--- src/rtl/vga_sync_generator.sv ---
`default_nettype none
// ============================================================================
// Module      : vga_sync_generator
// Description : Pixel-clock timing master for the VGA output path.
//               Produces the X/Y raster position, sync pulses, active-video
//               enable, vertical blank and frame-start flags. It also owns
//               front/back buffer selection, swapping only on the frame-wrap
//               edge in response to a level request from the pixel producer.
// Ports       : SYNC_CLK         pixel clock (single domain)
//               SYNC_RST_N       synchronous active-low reset
//               SYNC_SWAP_REQ    producer request to swap at next frame wrap
//               SYNC_POS_X/Y     current column / line
//               SYNC_ENABLE      active-video region
//               SYNC_HSYNC/VSYNC sync pulses, polarity per *_POL
//               SYNC_VBLANK      line is in vertical blanking
//               SYNC_FRAME_START high while POS = (0,0)
//               SYNC_SEL_BUFF    displayed buffer index
//               SYNC_DRAW_BUFF   buffer index the producer may write
//               SYNC_SWAP_ACK    one-cycle pulse in the (0,0) cycle of a swap
// Revision    : 1.0 - initial release
// ============================================================================
module vga_sync_generator #(
    parameter int H_VISIBLE = 800,
    parameter int H_FRONT   = 56,
    parameter int H_SYNC    = 120,
    parameter int H_BACK    = 64,
    parameter int V_VISIBLE = 600,
    parameter int V_FRONT   = 37,
    parameter int V_SYNC    = 6,
    parameter int V_BACK    = 23,
    parameter bit HSYNC_POL = 1'b1,
    parameter bit VSYNC_POL = 1'b1
) (
    input  logic        SYNC_CLK,
    input  logic        SYNC_RST_N,
    input  logic        SYNC_SWAP_REQ,
    output logic [10:0] SYNC_POS_X,
    output logic [9:0]  SYNC_POS_Y,
    output logic        SYNC_ENABLE,
    output logic        SYNC_HSYNC,
    output logic        SYNC_VSYNC,
    output logic        SYNC_VBLANK,
    output logic        SYNC_FRAME_START,
    output logic        SYNC_SEL_BUFF,
    output logic        SYNC_DRAW_BUFF,
    output logic        SYNC_SWAP_ACK
);

    localparam logic [10:0] c_x_last     = 11'(H_VISIBLE + H_FRONT + H_SYNC + H_BACK - 1);
    localparam logic [10:0] c_x_visible  = 11'(H_VISIBLE);
    localparam logic [10:0] c_hs_first   = 11'(H_VISIBLE + H_FRONT);
    localparam logic [10:0] c_hs_last    = 11'(H_VISIBLE + H_FRONT + H_SYNC - 1);
    localparam logic [9:0]  c_y_last     = 10'(V_VISIBLE + V_FRONT + V_SYNC + V_BACK - 1);
    localparam logic [9:0]  c_y_visible  = 10'(V_VISIBLE);
    localparam logic [9:0]  c_vs_first   = 10'(V_VISIBLE + V_FRONT);
    localparam logic [9:0]  c_vs_last    = 10'(V_VISIBLE + V_FRONT + V_SYNC - 1);

    typedef enum logic [0:0] {
        S_IDLE    = 1'b0,
        S_PENDING = 1'b1
    } swap_state_t;

    swap_state_t r_state;

    logic [10:0] r_x;
    logic [9:0]  r_y;
    logic        r_enable;
    logic        r_hsync;
    logic        r_vsync;
    logic        r_vblank;
    logic        r_frame_start;
    logic        r_sel;
    logic        r_draw;
    logic        r_ack;

    logic        w_x_wrap;
    logic        w_frame_wrap;
    logic [10:0] w_next_x;
    logic [9:0]  w_next_y;

    // Next position; all flags are decoded from it so they line up with the
    // registered position they describe.
    always_comb begin
        w_x_wrap     = (r_x == c_x_last);
        w_frame_wrap = w_x_wrap && (r_y == c_y_last);
        w_next_x     = w_x_wrap ? 11'd0 : r_x + 11'd1;
        w_next_y     = r_y;
        if (w_x_wrap) begin
            w_next_y = (r_y == c_y_last) ? 10'd0 : r_y + 10'd1;
        end
    end

    always_ff @(posedge SYNC_CLK) begin
        if (!SYNC_RST_N) begin
            r_x           <= 11'd0;
            r_y           <= 10'd0;
            r_enable      <= 1'b0;
            r_hsync       <= ~HSYNC_POL;
            r_vsync       <= ~VSYNC_POL;
            r_vblank      <= 1'b0;
            r_frame_start <= 1'b0;
            r_sel         <= 1'b0;
            r_draw        <= 1'b1;
            r_ack         <= 1'b0;
            r_state       <= S_IDLE;
        end else begin
            r_x           <= w_next_x;
            r_y           <= w_next_y;
            r_enable      <= (w_next_x < c_x_visible) && (w_next_y < c_y_visible);
            r_hsync       <= ((w_next_x >= c_hs_first) && (w_next_x <= c_hs_last))
                             ? HSYNC_POL : ~HSYNC_POL;
            r_vsync       <= ((w_next_y >= c_vs_first) && (w_next_y <= c_vs_last))
                             ? VSYNC_POL : ~VSYNC_POL;
            r_vblank      <= (w_next_y >= c_y_visible);
            r_frame_start <= (w_next_x == 11'd0) && (w_next_y == 10'd0);
            r_ack         <= 1'b0;

            // A request seen on the last-pixel cycle itself swaps on that
            // same edge; otherwise it waits in PENDING, which a later drop
            // of the request cannot cancel.
            case (r_state)
                S_IDLE: begin
                    if (SYNC_SWAP_REQ) begin
                        if (w_frame_wrap) begin
                            r_sel  <= ~r_sel;
                            r_draw <= r_sel;
                            r_ack  <= 1'b1;
                        end else begin
                            r_state <= S_PENDING;
                        end
                    end
                end
                S_PENDING: begin
                    if (w_frame_wrap) begin
                        r_sel   <= ~r_sel;
                        r_draw  <= r_sel;
                        r_ack   <= 1'b1;
                        r_state <= S_IDLE;
                    end
                end
                default: r_state <= S_IDLE;
            endcase
        end
    end

    assign SYNC_POS_X       = r_x;
    assign SYNC_POS_Y       = r_y;
    assign SYNC_ENABLE      = r_enable;
    assign SYNC_HSYNC       = r_hsync;
    assign SYNC_VSYNC       = r_vsync;
    assign SYNC_VBLANK      = r_vblank;
    assign SYNC_FRAME_START = r_frame_start;
    assign SYNC_SEL_BUFF    = r_sel;
    assign SYNC_DRAW_BUFF   = r_draw;
    assign SYNC_SWAP_ACK    = r_ack;

endmodule
`default_nettype wire

--- config.mk ---
export PLATFORM = ihp-sg13g2
export DESIGN_NAME = vga_sync_generator
export DESIGN_NICKNAME = d
export VERILOG_FILES = /design/src/rtl/vga_sync_generator.sv
export SDC_FILE = /design/constraint.sdc
export NUM_CORES = 1
export LEC_CHECK = 0
export BUFFER_PORTS_ARGS = -buffer_cell sg13g2_buf_2
export CAP_MARGIN = 20
export CORE_UTILIZATION = 37
export CTS_CLUSTER_DIAMETER = 120
export DETAILED_ROUTE_END_ITERATION = 10
export GPL_TIMING_DRIVEN = 0
export SLEW_MARGIN = 20
export SYNTH_ARGS = -nofsm -noshare
export SYNTH_HDL_FRONTEND = slang
export SYNTH_SLANG_ARGS = --single-unit
--- constraint.sdc ---
create_clock -name SYNC_CLK -period 1.8 [get_ports SYNC_CLK]
set_clock_uncertainty 0.2 [all_clocks]
set_input_delay 0.36 -clock SYNC_CLK [delete_from_list [all_inputs] [get_ports SYNC_CLK]]
set_output_delay 0.36 -clock SYNC_CLK [all_outputs]
set_load 0.1 [all_outputs]
Word level (Yosys, flattened, before mapping)

Cells that the tools add are included.

Bitwise logic cells: 2
Reduce and logical (&&, ||, !) cells: 7
Magnitude comparators: 7
Equal/unequal tests: 3
Add/subtract/negate cells: 2
Mux-type cells: 17

Operators with widths:

| kind                                                                               | number |
|---|---|
| 10-bit >= comparator, second input constant                                        | 2 |
| 10-bit 2-to-1 mux                                                                  | 2 |
| 11-bit by 1-bit adder with 11-bit output, second input constant                    | 1 |
| 11-bit == test, second input constant                                              | 1 |
| 11-bit by 10-bit >= comparator with 1-bit output, second input constant            | 1 |
| 11-bit by 10-bit less-or-equal comparator with 1-bit output, second input constant | 1 |
| 11-bit zero test                                                                   | 1 |
| 11-bit by 10-bit < comparator with 1-bit output, second input constant             | 1 |
| 11-bit 2-to-1 mux                                                                  | 1 |
| 10-bit by 1-bit adder with 10-bit output, second input constant                    | 1 |
| 10-bit == test, second input constant                                              | 1 |
| 10-bit less-or-equal comparator, second input constant                             | 1 |
| 10-bit zero test                                                                   | 1 |
| 10-bit < comparator, second input constant                                         | 1 |
| 1-bit 2-to-1 mux                                                                   | 10 |
| 1-bit one-hot mux with 2 select lines                                              | 4 |
| 1-bit logical AND                                                                  | 5 |
| 2-bit inequality test, second input constant                                       | 1 |
| 1-bit inverter                                                                     | 2 |

Output and inout bits: 29
Word-level logic and storage cells: 49
Bits in registers: 30
Input port bits: 3

Depth between registers and ports, before layout

Gate-level depths: netlist (run 1).

Depth after elaboration: 6
Gate-level depth with buffers: 9
Gate-level depth less buffers: 7

Least setup slack after synthesis (run 1)

OpenSTA, ideal clock, no wires.

Kind: flip-flop to flip-flop
From: register r_x[0] (netlist: SYNC_POS_X[0])
To: register r_frame_start (netlist: SYNC_FRAME_START)
Required time: 1.461 ns
Arrival time: 1.610 ns
Buffers on the path: 1
Stages on the path, launching flop included: 9
Path slack: -0.149 ns
Period minus slack after synthesis: 1.949 ns
Library setup time: 0.139 ns
Cell sequence: dfrbpq_1 -> and4_1 -> buf_8 -> and4_2 -> nand2_1 -> nor2_1 -> xnor2_1 -> o21ai_1 -> nor4_1

Cells in the longest elaborated chain, start to end: 4
Elaborated cells on any way between the ends: 7
Classes of those cells: 1 x add/sub; 1 x eq/ne; 2 x mux; 3 x reduce/logical

Ends and longest elaborated chain:

| what                                                                              | RTL line | text |
|---|---|---|
| start, declared                                                                   | 65       | `logic [10:0] r_x;` |
| start signal, assigned                                                            | 107      | `r_x <= w_next_x;` |
| 11-bit by 1-bit adder with 11-bit output / 11-bit == test (equally long branches) | 86, 84   |  |
| 11-bit 2-to-1 mux / 10-bit 2-to-1 mux (equally long branches)                     | 86, 88   |  |
| 11-bit zero test / 10-bit zero test (equally long branches)                       | 115      | `r_frame_start <= (w_next_x == 11'd0) && (w_next_y == 10'd0);` |
| 1-bit logical AND (*)                                                             | 115      |  |
| end signal, assigned                                                              | 115      |  |
| end, declared                                                                     | 71       | `logic r_frame_start;` |

Mark *: on every way between the ends. The rest lies on a longest branch, timed or not.
A chain may end at the register's enable or synchronous reset.

Worst setup path after layout (run 1)

From: register r_x[0] (netlist: SYNC_POS_X[0])
To: register r_enable (netlist: SYNC_ENABLE)

Cells in the longest elaborated chain, start to end: 4
Elaborated cells on any way between the ends: 7
Classes of those cells: 1 x add/sub; 2 x order compare; 1 x eq/ne; 2 x mux; 1 x reduce/logical

Ends and longest elaborated chain:

| what                                                                                          | RTL line | text |
|---|---|---|
| 11-bit by 1-bit adder with 11-bit output / 11-bit == test (equally long branches)             | 86, 84   |  |
| 11-bit 2-to-1 mux / 10-bit 2-to-1 mux (equally long branches)                                 | 86, 88   |  |
| 11-bit by 10-bit < comparator with 1-bit output / 10-bit < comparator (equally long branches) | 109      | `r_enable <= (w_next_x < c_x_visible) && (w_next_y < c_y_visible);` |
| 1-bit logical AND (*)                                                                         | 109      |  |
| end signal, assigned                                                                          | 109      |  |
| end, declared                                                                                 | 67       | `logic r_enable;` |

Marked as above.

==> results of run 1 <==
-- kinds of logic (layout without fill, tap and decap cells) --
family,count (synthesis),after routing
and+or+nand+nor,105,105
DFF,30,30
muxes,1,1
other,1,30
AOI/OAI and AO/OA,30,30
xor gates and xnor gates,20,20
buffers and inverters,10,91
-- area by class of cell --
cell class | instances | area, um2 | area share
multi-input combinational | 156 | 1660 | 0.391
tie | 30 | 218 | 0.0513
sequential | 30 | 1500 | 0.354
inverter | 4 | 21.8 | 0.00513
timing repair buffer | 66 | 588 | 0.139
clock inverter | 2 | 10.9 | 0.00257
buffer | 6 | 83.5 | 0.0197
clock buffer | 13 | 160 | 0.0377
-- sequential cells by signal (all words and copies together) (netlist names) --
name,flops
SYNC_DRAW_BUFF,1
SYNC_ENABLE,1
SYNC_FRAME_START,1
SYNC_HSYNC,1
SYNC_POS_X,11
SYNC_POS_Y,10
SYNC_SEL_BUFF,1
SYNC_SWAP_ACK,1
SYNC_VBLANK,1
SYNC_VSYNC,1
r_state,1
-- report_power, final --
group | switching [W] | internal (W)
Sequential | 0.00000510 | 0.000908
Combinational | 0.0000433 | 0.0000101
Clock | 0.000174 | 0.000211
-- what timing repair did --
item                       CTS  global route
resized for setup            4            13
setup buffers                7            21
setup endpoints to repair    5             5
pin swaps                    4            18
-- routing by layer --
layer	up-vias	track usage	routed length, um
Metal5	-	0	0
Metal3	52	0.0888	2900
Metal2	757	0.157	3660
Metal1	900	-	-
Metal4	0	0.000589	278
-- worst reg2reg max path, stage by stage (launching register included) --
cell             delay (ns)
sg13g2_dfrbpq_2        0.22
sg13g2_and4_1          0.19
sg13g2_buf_8           0.09
sg13g2_nand2b_2        0.13
sg13g2_nor3_2          0.20
sg13g2_nand3_1         0.15
sg13g2_a221oi_1        0.20
sg13g2_buf_2           0.13
sg13g2_and2_1          0.09
sg13g2_nor4_2          0.04
-- worst paths after layout --
kind                   end  slack, ns  cells after the start
max            SYNC_ENABLE       0.03                      9
min          SYNC_POS_X[0]        0.1                      1
max reg2reg    SYNC_ENABLE       0.03                      9
min reg2reg  SYNC_POS_X[0]        0.1                      1
-- per-stage QoR --
stage | cells | instance area (um2) | util | hold WS (ns) | power [W]
2_1_floorplan | 226 | 3420 | - | 0.119 | 0.000962
3_3_place_gp | 257 | 3710 | 0.443 | 0.0872 | 0.000974
3_5_place_dp | 264 | 3760 | 0.449 | 0.0903 | 0.000976
4_1_cts | 286 | 3990 | 0.477 | 0.101 | 0.00136
5_1_grt | 307 | 4240 | 0.507 | 0.117 | 0.00140
6_report | 307 | 4240 | 0.507 | 0.0967 | 0.00135
-- Yosys cell counts, drive strengths merged --
cell | instances | share of area
dfrbpq | 30 | 0.46
nor2 | 30 | 0.070
nand2 | 16 | 0.036
o21ai | 13 | 0.037
nand3 | 11 | 0.031
xnor2 | 11 | 0.050
a21oi | 10 | 0.029
nor3 | 10 | 0.038
xor2 | 9 | 0.041
buf | 6 | 0.023
nor2b | 5 | 0.014
nor4 | 5 | 0.021
or3 | 5 | 0.020
a221oi | 4 | 0.018
and2 | 4 | 0.011
and4 | 4 | 0.019
inv | 4 | 0.0068
nand2b | 4 | 0.015
nand4 | 4 | 0.014
or2 | 3 | 0.0091
a22oi | 2 | 0.0068
and3 | 2 | 0.0080
a21o | 1 | 0.0040
mux2 | 1 | 0.0057
nand3b | 1 | 0.0040
or4 | 1 | 0.0046
tiehi | 1 | 0.0023
==> results, run 1 <==
- The DRC violation count after routing is 0.
- The share of the Yosys chip area taken by registers is 0.462.
- In this run the core area contains 24 standard-cell rows.
- The number of clock sinks is 30.
- Before antenna repair, the detailed router went through 4 iterations.
- Setup violations remaining at the end of the flow were counted as 0.
- The source of the critical timing path is SYNC_POS_X[0].
- The worst setup path is captured at a register.
- The cell leakage power is 273 nW.
- The number of hold buffers added after CTS was 0.
- The die is 128 um wide.
- For this block, the via count after detailed routing is 1709.
- The category of the critical setup timing path is reg2reg.
- In this run the critical register-to-register path is launched from SYNC_POS_X[0].
- The signed area change from the synthesized netlist to the final layout is 33.2%.
- The worst setup path is launched from a register.
- The filler cell count in the final layout is 512.
- The clock root buffer is sg13g2_buf_4.
- The synthesized design contains 30 register bits.
- In this run the standard cell core region covers 8360 um2.
- The ratio of routed vias to standard cells is 5.57.
- The number of antenna violations at the first check in global routing is 0.
- The portion of synthesized area spent on multiplexers is 0.00570.
- The max-slew violation count is 0.
- In this run the deepest clock path goes through 2 buffers.
- The compound-cell area share of the yosys netlist came to 0.0946.
- The max-capacitance violation count is 0.
- For this design, the slowest cell found on the critical path is sg13g2_dfrbpq_2.
- In this run the cell area of the synthesized design comes to 3180 um2.
- The post-place setup slack is -0.224 ns.
- The initial cell density of the core is 0.381.
- Summed over all layers, the global routing overflow is 0.
- The vertical die dimension is 128 um.
- The required time reported for the critical path endpoint is 1.70 ns.
- The H-tree depth is 3.
- The synthesized area per cell is 16.2 um2.
- The total global-route track usage is 0.0594.
- For this run, the slowest stage of the critical path takes 0.22 ns.
- The kind of cell with the highest combined delay along the critical path is simple AND/OR/NAND/NOR gates.
- The maximum VDD drop is 2.18 mV.
- The final setup slack of the worst path is 0.0282 ns.
- Setup repair after global routing could not meet its margin everywhere.
- For this run, the number of Yosys warnings is 1.
- The number of instances in the synthesized netlist is 197.
- The number of buffers and inverters on the critical path is 2.
- In the layout the commonest cells are 36 x sg13g2_buf_1, 35 x sg13g2_buf_2, 30 x sg13g2_tiehi, 28 x sg13g2_nor2_1, 17 x sg13g2_dfrbpq_2.
- Of all nets on the critical path, the largest fanout is 7.
- For the finished layout, the period the worst path requires is 1.77 ns.
- During tapcell insertion the tool placed 0 well taps.
- Clock latency on the worst-skew pair, taken at its later pin, is 0.23 ns.
- The die covers 16300 um2.
- The antenna diode instance count is 0.
- The endpoint arrival time on the critical path is 1.67 ns.
- The highest clock rate is 564 MHz.
- The number of global-route vias before repair is 1711.
- The average wire length per cell after detail routing is 22.3 um.
- Of the total synthesized cell area, the portion taken by AND, OR, NAND and NOR gates is 0.314.
- In this run the tightest slew margin relative to its limit is 0.906.
- The detailed router's first-iteration violation count is 149.
- In this run the worst hold path is classified as reg2reg.
- The flow ran to the end, and the final reports show no timing, DRC or antenna violations.
- The setup TNS is 0 ns.
- The number of max-fanout violations in the final report was 0.
- The count of endpoints failing hold in the final timing report is 0.
- The post-synthesis cell type count is 35.
- Entering global routing, the biggest net connects 9 pins.
- The fraction of layout instances using a drive strength above 1 is 0.274.
- The signal on the critical path passes through and4_1 > buf_8 > nand2b_2 > nor3_2 > nand3_1 > a221oi_1 > buf_2 > and2_1 > nor4_2.
- Of the total synthesized cell area, the portion taken by XOR and XNOR cells is 0.0912.
- In this run the tool buffered the top-level ports with 31 buffer cells.
- In this run the power density over the cells is 319 nW/um2.
- Leaving out fill and tap cells, the most frequent cell in the layout is sg13g2_buf_1.
- The startpoint of the worst hold path is SYNC_POS_X[0].
- The placed wire-length estimate is 4800 um.
- Clock-pin slew was measured on the worst setup and hold paths at 0.04 ns.
- In this run the count of I/O pins placed on the die edge is 32.
- The TritonCTS clock tree is built.
- The transition time at the pin with the least slew margin is 0.235 ns.
- The first global-routing pass estimated 10500 um of wire.
- The final weighted congestion in routability-driven placement is 0.466.
- In the final design database the tool counted 306 nets.
- The count of nets left with antenna violations after detail routing is 0.
- The fraction of the cycle the final worst path needs is 0.984.
- By area, the combinational part of the netlist is dominated by simple AND/OR/NAND/NOR gates.
- After detailed routing, the total wire length is 6840 um.
- Buffers inserted during clock tree synthesis total 9.
Power figures use the tool's default switching activity.
==> run 2: changes to the inputs <==
--- a/config.mk
+++ b/config.mk
@@ -11,2 +11,3 @@
 export CTS_CLUSTER_DIAMETER = 120
+export CTS_CLUSTER_SIZE = 4
 export DETAILED_ROUTE_END_ITERATION = 10
==> constraint.sdc (replaced) <==
create_clock -name SYNC_CLK -period 1.8 [get_ports SYNC_CLK]
set_clock_uncertainty 0.2 [all_clocks]
set_input_delay 0.09 -clock SYNC_CLK [delete_from_list [all_inputs] [get_ports SYNC_CLK]]
set_output_delay 0.09 -clock SYNC_CLK [all_outputs]
set_load 0.1 [all_outputs]
==> results, run 2 (same netlist as run 1, synthesis figures left out) <==
- The worst-skew pair later-pin latency is 0.23 ns (about the same).
- The number of global-route vias before repair came to 1717 (+0.35%).
- The share of the core filled with cells is 0.511 (+0.00391).
- The I/O pin count is 32 (unchanged).
- Leaving out fill and tap cells, the most frequent cell in the layout is sg13g2_buf_1.
- The length of the first detailed-routing pass in iterations is 4 (unchanged).
- The placed wire-length estimate is 4800 um (unchanged).
- The fraction of layout instances using a drive strength above 1 is 0.272 (-0.00177).
- The total overflow reported by the global router is 0 (unchanged).
- The internal power summed over all cells was 0.00113 W (+0.21%).
- The flip-flop count of the largest register, all copies and words added is 11 (unchanged).
- The maximum VDD drop was 2.17 mV (-0.11%).
- The number of antenna violations at the first check in global routing is 0 (unchanged).
- The detailed router's first-iteration violation count is 120 (-19%).
- The via count is 1724 (+0.88%).
- In the layout the commonest cells are 36 x sg13g2_buf_1, 35 x sg13g2_buf_2, 30 x sg13g2_tiehi, 28 x sg13g2_nor2_1, 17 x sg13g2_dfrbpq_2.
- The post-layout minimum cycle time came to 1.77 ns (-0.00181 ns).
- The average wire length per cell after detail routing was 22.2 um (-0.37%).
- The endpoint arrival time on the critical path came to 1.67 ns (about the same).
- The worst hold margin is 0.0989 ns (+0.00223 ns).
- The max-slew violation count is 0 (unchanged).
- The layout net count is 308 (+0.65%).
- The number of clock sinks is 30 (unchanged).
- TritonCTS built the clock tree.
- The post-CTS clock slew at the launch and capture registers of the worst setup and hold paths is 0.04 ns (about the same).
- The number of max-fanout violations in the final report is 0 (unchanged).
- The max-capacitance violation count came to 0 (unchanged).
- The top fanout value on the critical path is 8 (+1).
- The clock share of power is 0.285 (about the same).
- The ratio of routed vias to standard cells is 5.58 (+0.22%).
- The initial cell density of the core came to 0.381 (unchanged).
- The worst setup path is launched from a register.
- The required time reported for the critical path endpoint is 1.70 ns (about the same).
- The number of well taps came to 0 (unchanged).
- The max-slew headroom at the worst pin was 0.903 (-0.00328).
- The final weighted congestion in routability-driven placement is 0.466 (unchanged).
- The part of the power in combinational logic is 0.041 (about the same).
- From synthesis to final layout, the design area changed by 34.3%.
- The DRC violation count after routing was 0 (unchanged).
- The number of cell rows came to 24 (unchanged).
- The wire length of the first global-routing pass is 10600 um (+0.61%).
- The detailed-route wire length is 6860 um (+0.28%).
- The area of the die is 16300 um2 (unchanged).
- The width of the die came to 128 um (unchanged).
- The slack of the worst reg-to-reg path is 0.03 ns (about the same).
- The register share of total power was 0.674 (about the same).
- The number of input and output port buffers inserted is 31 (unchanged).
- The number of endpoints failing setup at the final stage was 0 (unchanged).
- The net switching share of the total power came to 0.165 (about the same).
- The H-tree depth is 3 (unchanged).
- The number of clock buffers inserted by TritonCTS was 9 (unchanged).
- The total global-route track usage is 0.0599 (+0.000446).
- The cell leakage power is 271 nW (-0.43%).
- The count of endpoints failing hold in the final timing report was 0 (unchanged).
- The fraction of the cycle the final worst path needs is 0.983 (-0.00101).
- The transition time at the pin with the least slew margin is 0.243 ns (+0.00822 ns).
- The deepest clock path buffer count is 2 (unchanged).
- In this run the worst hold path is classified as reg2reg.
- The kind of capture point of the worst setup path is a register.
- The count of nets left with antenna violations after detail routing is 0 (unchanged).
- CTS placed an instance of sg13g2_buf_4 at the clock tree root.
- The flow ran to the end, and the final reports show no timing, DRC or antenna violations.
- The filler cell count in the final layout is 509 (-0.59%).
- Setup repair after global routing could not meet its margin everywhere.
- The vertical die dimension is 128 um (unchanged).
- The net load switching power is 0.000223 W (+0.26%).
- The category of the critical setup timing path is reg2reg.
- The power density normalized to cell area is 317 nW/um2 (-0.55%).
- The antenna diode instance count was 0 (unchanged).
- The maximum number of pins on one net before global-route repair is 9 (unchanged).
- The highest clock rate was 565 MHz (+0.10%).
- The core footprint is 8360 um2 (unchanged).
run 2: power by group through the flow:
stage               sequential (W)  combinational (W)  clock (W)
floorplan                 0.000945          0.0000166          0
global placement          0.000924          0.0000505          0
detailed placement        0.000924          0.0000524          0
CTS                       0.000913          0.0000550   0.000397
global route              0.000913          0.0000609   0.000428
finish                    0.000913          0.0000562   0.000386
run 2: through the flow:
stage	instances	setup slack, ns	TNS (ns)	total power (W)	cell area (um2)
3_3_place_gp	257	-0.0263	-0.0263	0.000974	3710
3_5_place_dp	264	-0.224	-0.655	0.000976	3760
6_report	309	0.0300	0	0.00136	4270
2_1_floorplan	226	0.000568	0	0.000962	3420
4_1_cts	288	0.00846	0	0.00136	4020
5_1_grt	309	-0.110	-0.264	0.00140	4270
run 2: critical path: stages (launching register included):
cell	delay, ns
sg13g2_dfrbpq_2	0.19
sg13g2_buf_8	0.08
sg13g2_nor3_2	0.10
sg13g2_nand3_1	0.14
sg13g2_buf_4	0.12
sg13g2_buf_16	0.08
sg13g2_buf_1	0.07
sg13g2_nor2_2	0.13
sg13g2_a21oi_2	0.09
sg13g2_a221oi_1	0.20
sg13g2_buf_2	0.13
sg13g2_and2_1	0.09
sg13g2_nor4_2	0.04
run 2: what timing repair did:
| action | CTS | global route |
|---|---|---|
| hold endpoints to repair | 14 | 0 |
| resized for setup | 4 | 13 |
| setup endpoints to repair | 5 | 5 |
| hold buffers | 2 | 0 |
| pin swaps | 4 | 18 |
| setup buffers | 7 | 21 |
run 2: path summary, 6_finish.rpt:
kind,from,end,cells after the start
max,SYNC_POS_X[7],SYNC_ENABLE,12
min,SYNC_POS_X[0],SYNC_POS_X[0],1
max reg2reg,SYNC_POS_X[7],SYNC_ENABLE,12
min reg2reg,SYNC_POS_X[0],SYNC_POS_X[0],1
run 2: cell type report:
type	count	area, um2	share of cell area
timing repair buffer	68	621	0.145
inverter	4	21.8	0.00510
buffer	6	83.5	0.0195
clock buffer	13	160	0.0374
tie	30	218	0.0510
clock inverter	2	10.9	0.00255
multi-input combinational	156	1660	0.388
sequential	30	1500	0.351
run 2: metal layers:
| metal | GRT usage | routed length (um) | vias to the layer above |
|---|---|---|---|
| Metal1 | - | - | 906 |
| Metal2 | 0.159 | 3690 | 765 |
| Metal3 | 0.0888 | 2900 | 53 |
| Metal4 | 0.000589 | 273 | 0 |
| Metal5 | 0 | 0 | - |
==> run 3: changes to the inputs <==
- CORE_UTILIZATION: 37 -> 30
==> results, run 3 (same netlist as run 1, synthesis figures left out) <==
- The vertical die dimension is 138 um (+8.0%).
- The area of the die is 19000 um2 (+17%).
- The net load switching power was 0.000225 W (+0.94%).
- The count of nets left with antenna violations after detail routing is 0 (unchanged).
- The DRC violation count after routing is 0 (unchanged).
- The length of the first detailed-routing pass in iterations was 4 (unchanged).
- The post-CTS clock slew at the launch and capture registers of the worst setup and hold paths was 0.04 ns (about the same).
- The power density normalized to cell area is 322 nW/um2 (+1.5%).
- The final weighted congestion in routability-driven placement is 0.474 (+1.9%).
- The category of the critical setup timing path is reg2reg.
- The slack of the worst reg-to-reg path is 0.04 ns (about the same).
- The filler cell count in the final layout is 660 (+30%).
- The total global-route track usage came to 0.0488 (-0.0111).
- The fraction of layout instances using a drive strength above 1 is 0.265 (-0.00714).
- The H-tree depth is 3 (unchanged).
- The kind of capture point of the worst setup path is a register.
- The deepest clock path buffer count is 2 (unchanged).
- The core footprint is 10100 um2 (+21%).
- The clock share of power is 0.289 (+0.004).
- The cell leakage power is 379 nW (+40%).
- The I/O pin count came to 32 (unchanged).
- The register share of total power is 0.670 (-0.004).
- The TritonCTS clock tree is built.
- The placed wire-length estimate is 4800 um (about the same).
- The tree is rooted in a sg13g2_buf_4.
- The maximum VDD drop is 4.10 mV (+88%).
- The max-slew headroom at the worst pin is 0.913 (+0.00949).
- The fraction of the cycle the final worst path needs came to 0.980 (-0.00285).
- The number of clock buffers inserted by TritonCTS is 9 (unchanged).
- The wire length of the first global-routing pass is 10300 um (-2.7%).
- The detailed router's first-iteration violation count is 141 (+18%).
- The signed area change from the synthesized netlist to the final layout is 33.1%.
- The total overflow reported by the global router is 0 (unchanged).
- The final total power is 0.00136 W (+0.60%).
- The kind of start point of the critical path is a register.
- The average wire length per cell after detail routing is 22.2 um (about the same).
- The width of the die is 138 um (+8.0%).
- The net switching share of the total power is 0.165 (+0.000563).
- The highest clock rate is 567 MHz (+0.29%).
- The flip-flop count of the largest register, all copies and words added is 11 (unchanged).
- The antenna diode instance count came to 0 (unchanged).
- The internal power summed over all cells is 0.00114 W (+0.52%).
- The part of the power in combinational logic is 0.041 (about the same).
- The number of endpoints failing setup at the final stage is 0 (unchanged).
- The post-place setup slack was -0.217 ns (+0.00651 ns).
- The required time reported for the critical path endpoint is 1.70 ns (about the same).
- The number of input and output port buffers inserted came to 31 (unchanged).
- The number of global-route vias before repair is 1629 (-5.1%).
- The max-slew violation count is 0 (unchanged).
- The initial cell density of the core is 0.315 (-0.0654).
- The via count is 1724 (unchanged).
- The flow ran to the end, and the final reports show no timing, DRC or antenna violations.
- The number of cell rows is 26 (+8.3%).
- The number of clock sinks is 30 (unchanged).
- The final setup slack of the worst path was 0.0351 ns (+0.00514 ns).
- The max-capacitance violation count is 0 (unchanged).
- The top fanout value on the critical path is 7 (-1).
- The number of well taps came to 0 (unchanged).
- The classification of the worst-slack hold path is reg2reg.
- The endpoint arrival time on the critical path is 1.66 ns (about the same).
- The transition time at the pin with the least slew margin was 0.219 ns (-0.0238 ns).
- The number of max-fanout violations in the final report is 0 (unchanged).
- The worst-skew pair later-pin latency is 0.23 ns (about the same).
- The count of endpoints failing hold in the final timing report is 0 (unchanged).
- Setup repair after global routing could not meet its margin everywhere.
- The post-layout minimum cycle time is 1.76 ns (-0.00514 ns).
- The number of antenna violations at the first check in global routing is 0 (unchanged).
- The detailed-route wire length is 6790 um (-0.98%).
- The ratio of routed vias to standard cells is 5.63 (+0.98%).
- In the layout the commonest cells are 34 x sg13g2_buf_1, 34 x sg13g2_buf_2, 30 x sg13g2_tiehi, 29 x sg13g2_nor2_1, 17 x sg13g2_dfrbpq_2.
- The layout net count is 304 (-1.3%).
- The maximum number of pins on one net before global-route repair came to 9 (unchanged).
run 3: worst max-delay path, cell delays in order, from the launching register on:
cell	delay (ns)
sg13g2_dfrbpq_2	0.23
sg13g2_and4_1	0.19
sg13g2_buf_8	0.09
sg13g2_nand2b_2	0.13
sg13g2_nor3_2	0.15
sg13g2_nand3_1	0.17
sg13g2_a221oi_1	0.23
sg13g2_buf_1	0.12
sg13g2_and2_1	0.08
sg13g2_nor4_1	0.04
run 3: power by group through the flow:
stage                      logic, W  registers (W)  clock network (W)
after CTS                 0.0000550       0.000914           0.000405
after detailed placement  0.0000522       0.000924                  0
after global placement    0.0000506       0.000924                  0
after floorplan           0.0000166       0.000945                  0
final                     0.0000555       0.000914           0.000394
after global routing      0.0000602       0.000914           0.000443
run 3: through the flow:
step                       util  hold WS, ns  area [um2]  TNS (ns)  std cells
after floorplan               -      -0.0293        3420         0        226
after global placement    0.367       0.0908        3710   -0.0235        257
after detailed placement  0.372        0.101        3760    -0.563        264
after CTS                 0.395        0.113        3990         0        284
after global routing      0.419        0.136        4230    -0.237        306
final                     0.419        0.113        4230         0        306
run 3: path summary, 6_finish.rpt:
kind	from	end	cells after the start
hold reg to reg	SYNC_POS_X[0]	SYNC_POS_X[0]	1
setup / recovery	SYNC_POS_X[0]	SYNC_ENABLE	9
setup reg to reg	SYNC_POS_X[0]	SYNC_ENABLE	9
hold / removal	SYNC_POS_X[0]	SYNC_POS_X[0]	1
run 3: routing by layer:
metal   vias to the layer above  global-route usage  routed length (um)
Metal5                        -            0.000371                  17
Metal4                        3             0.00170                 314
Metal1                      894                   -                   -
Metal3                       58              0.0739                2870
Metal2                      769               0.126                3590
run 3: cell type report:
type	count	area, um2	area share
Multi-Input combinational cell	156	1640	0.388
Sequential cell	30	1500	0.354
Timing Repair Buffer	64	590	0.139
Tie cell	30	218	0.0514
Clock buffer	14	167	0.0394
Buffer	6	83.5	0.0197
Inverter	4	21.8	0.00514
Clock inverter	2	10.9	0.00257
run 3: timing repair:
action,4_1_cts,5_1_grt
pin swaps,3,15
setup endpoints to repair,5,7
gates resized for setup,2,12
setup buffers,2,22
cloned,0,0
hold endpoints to repair,13,0
hold buffers,2,0
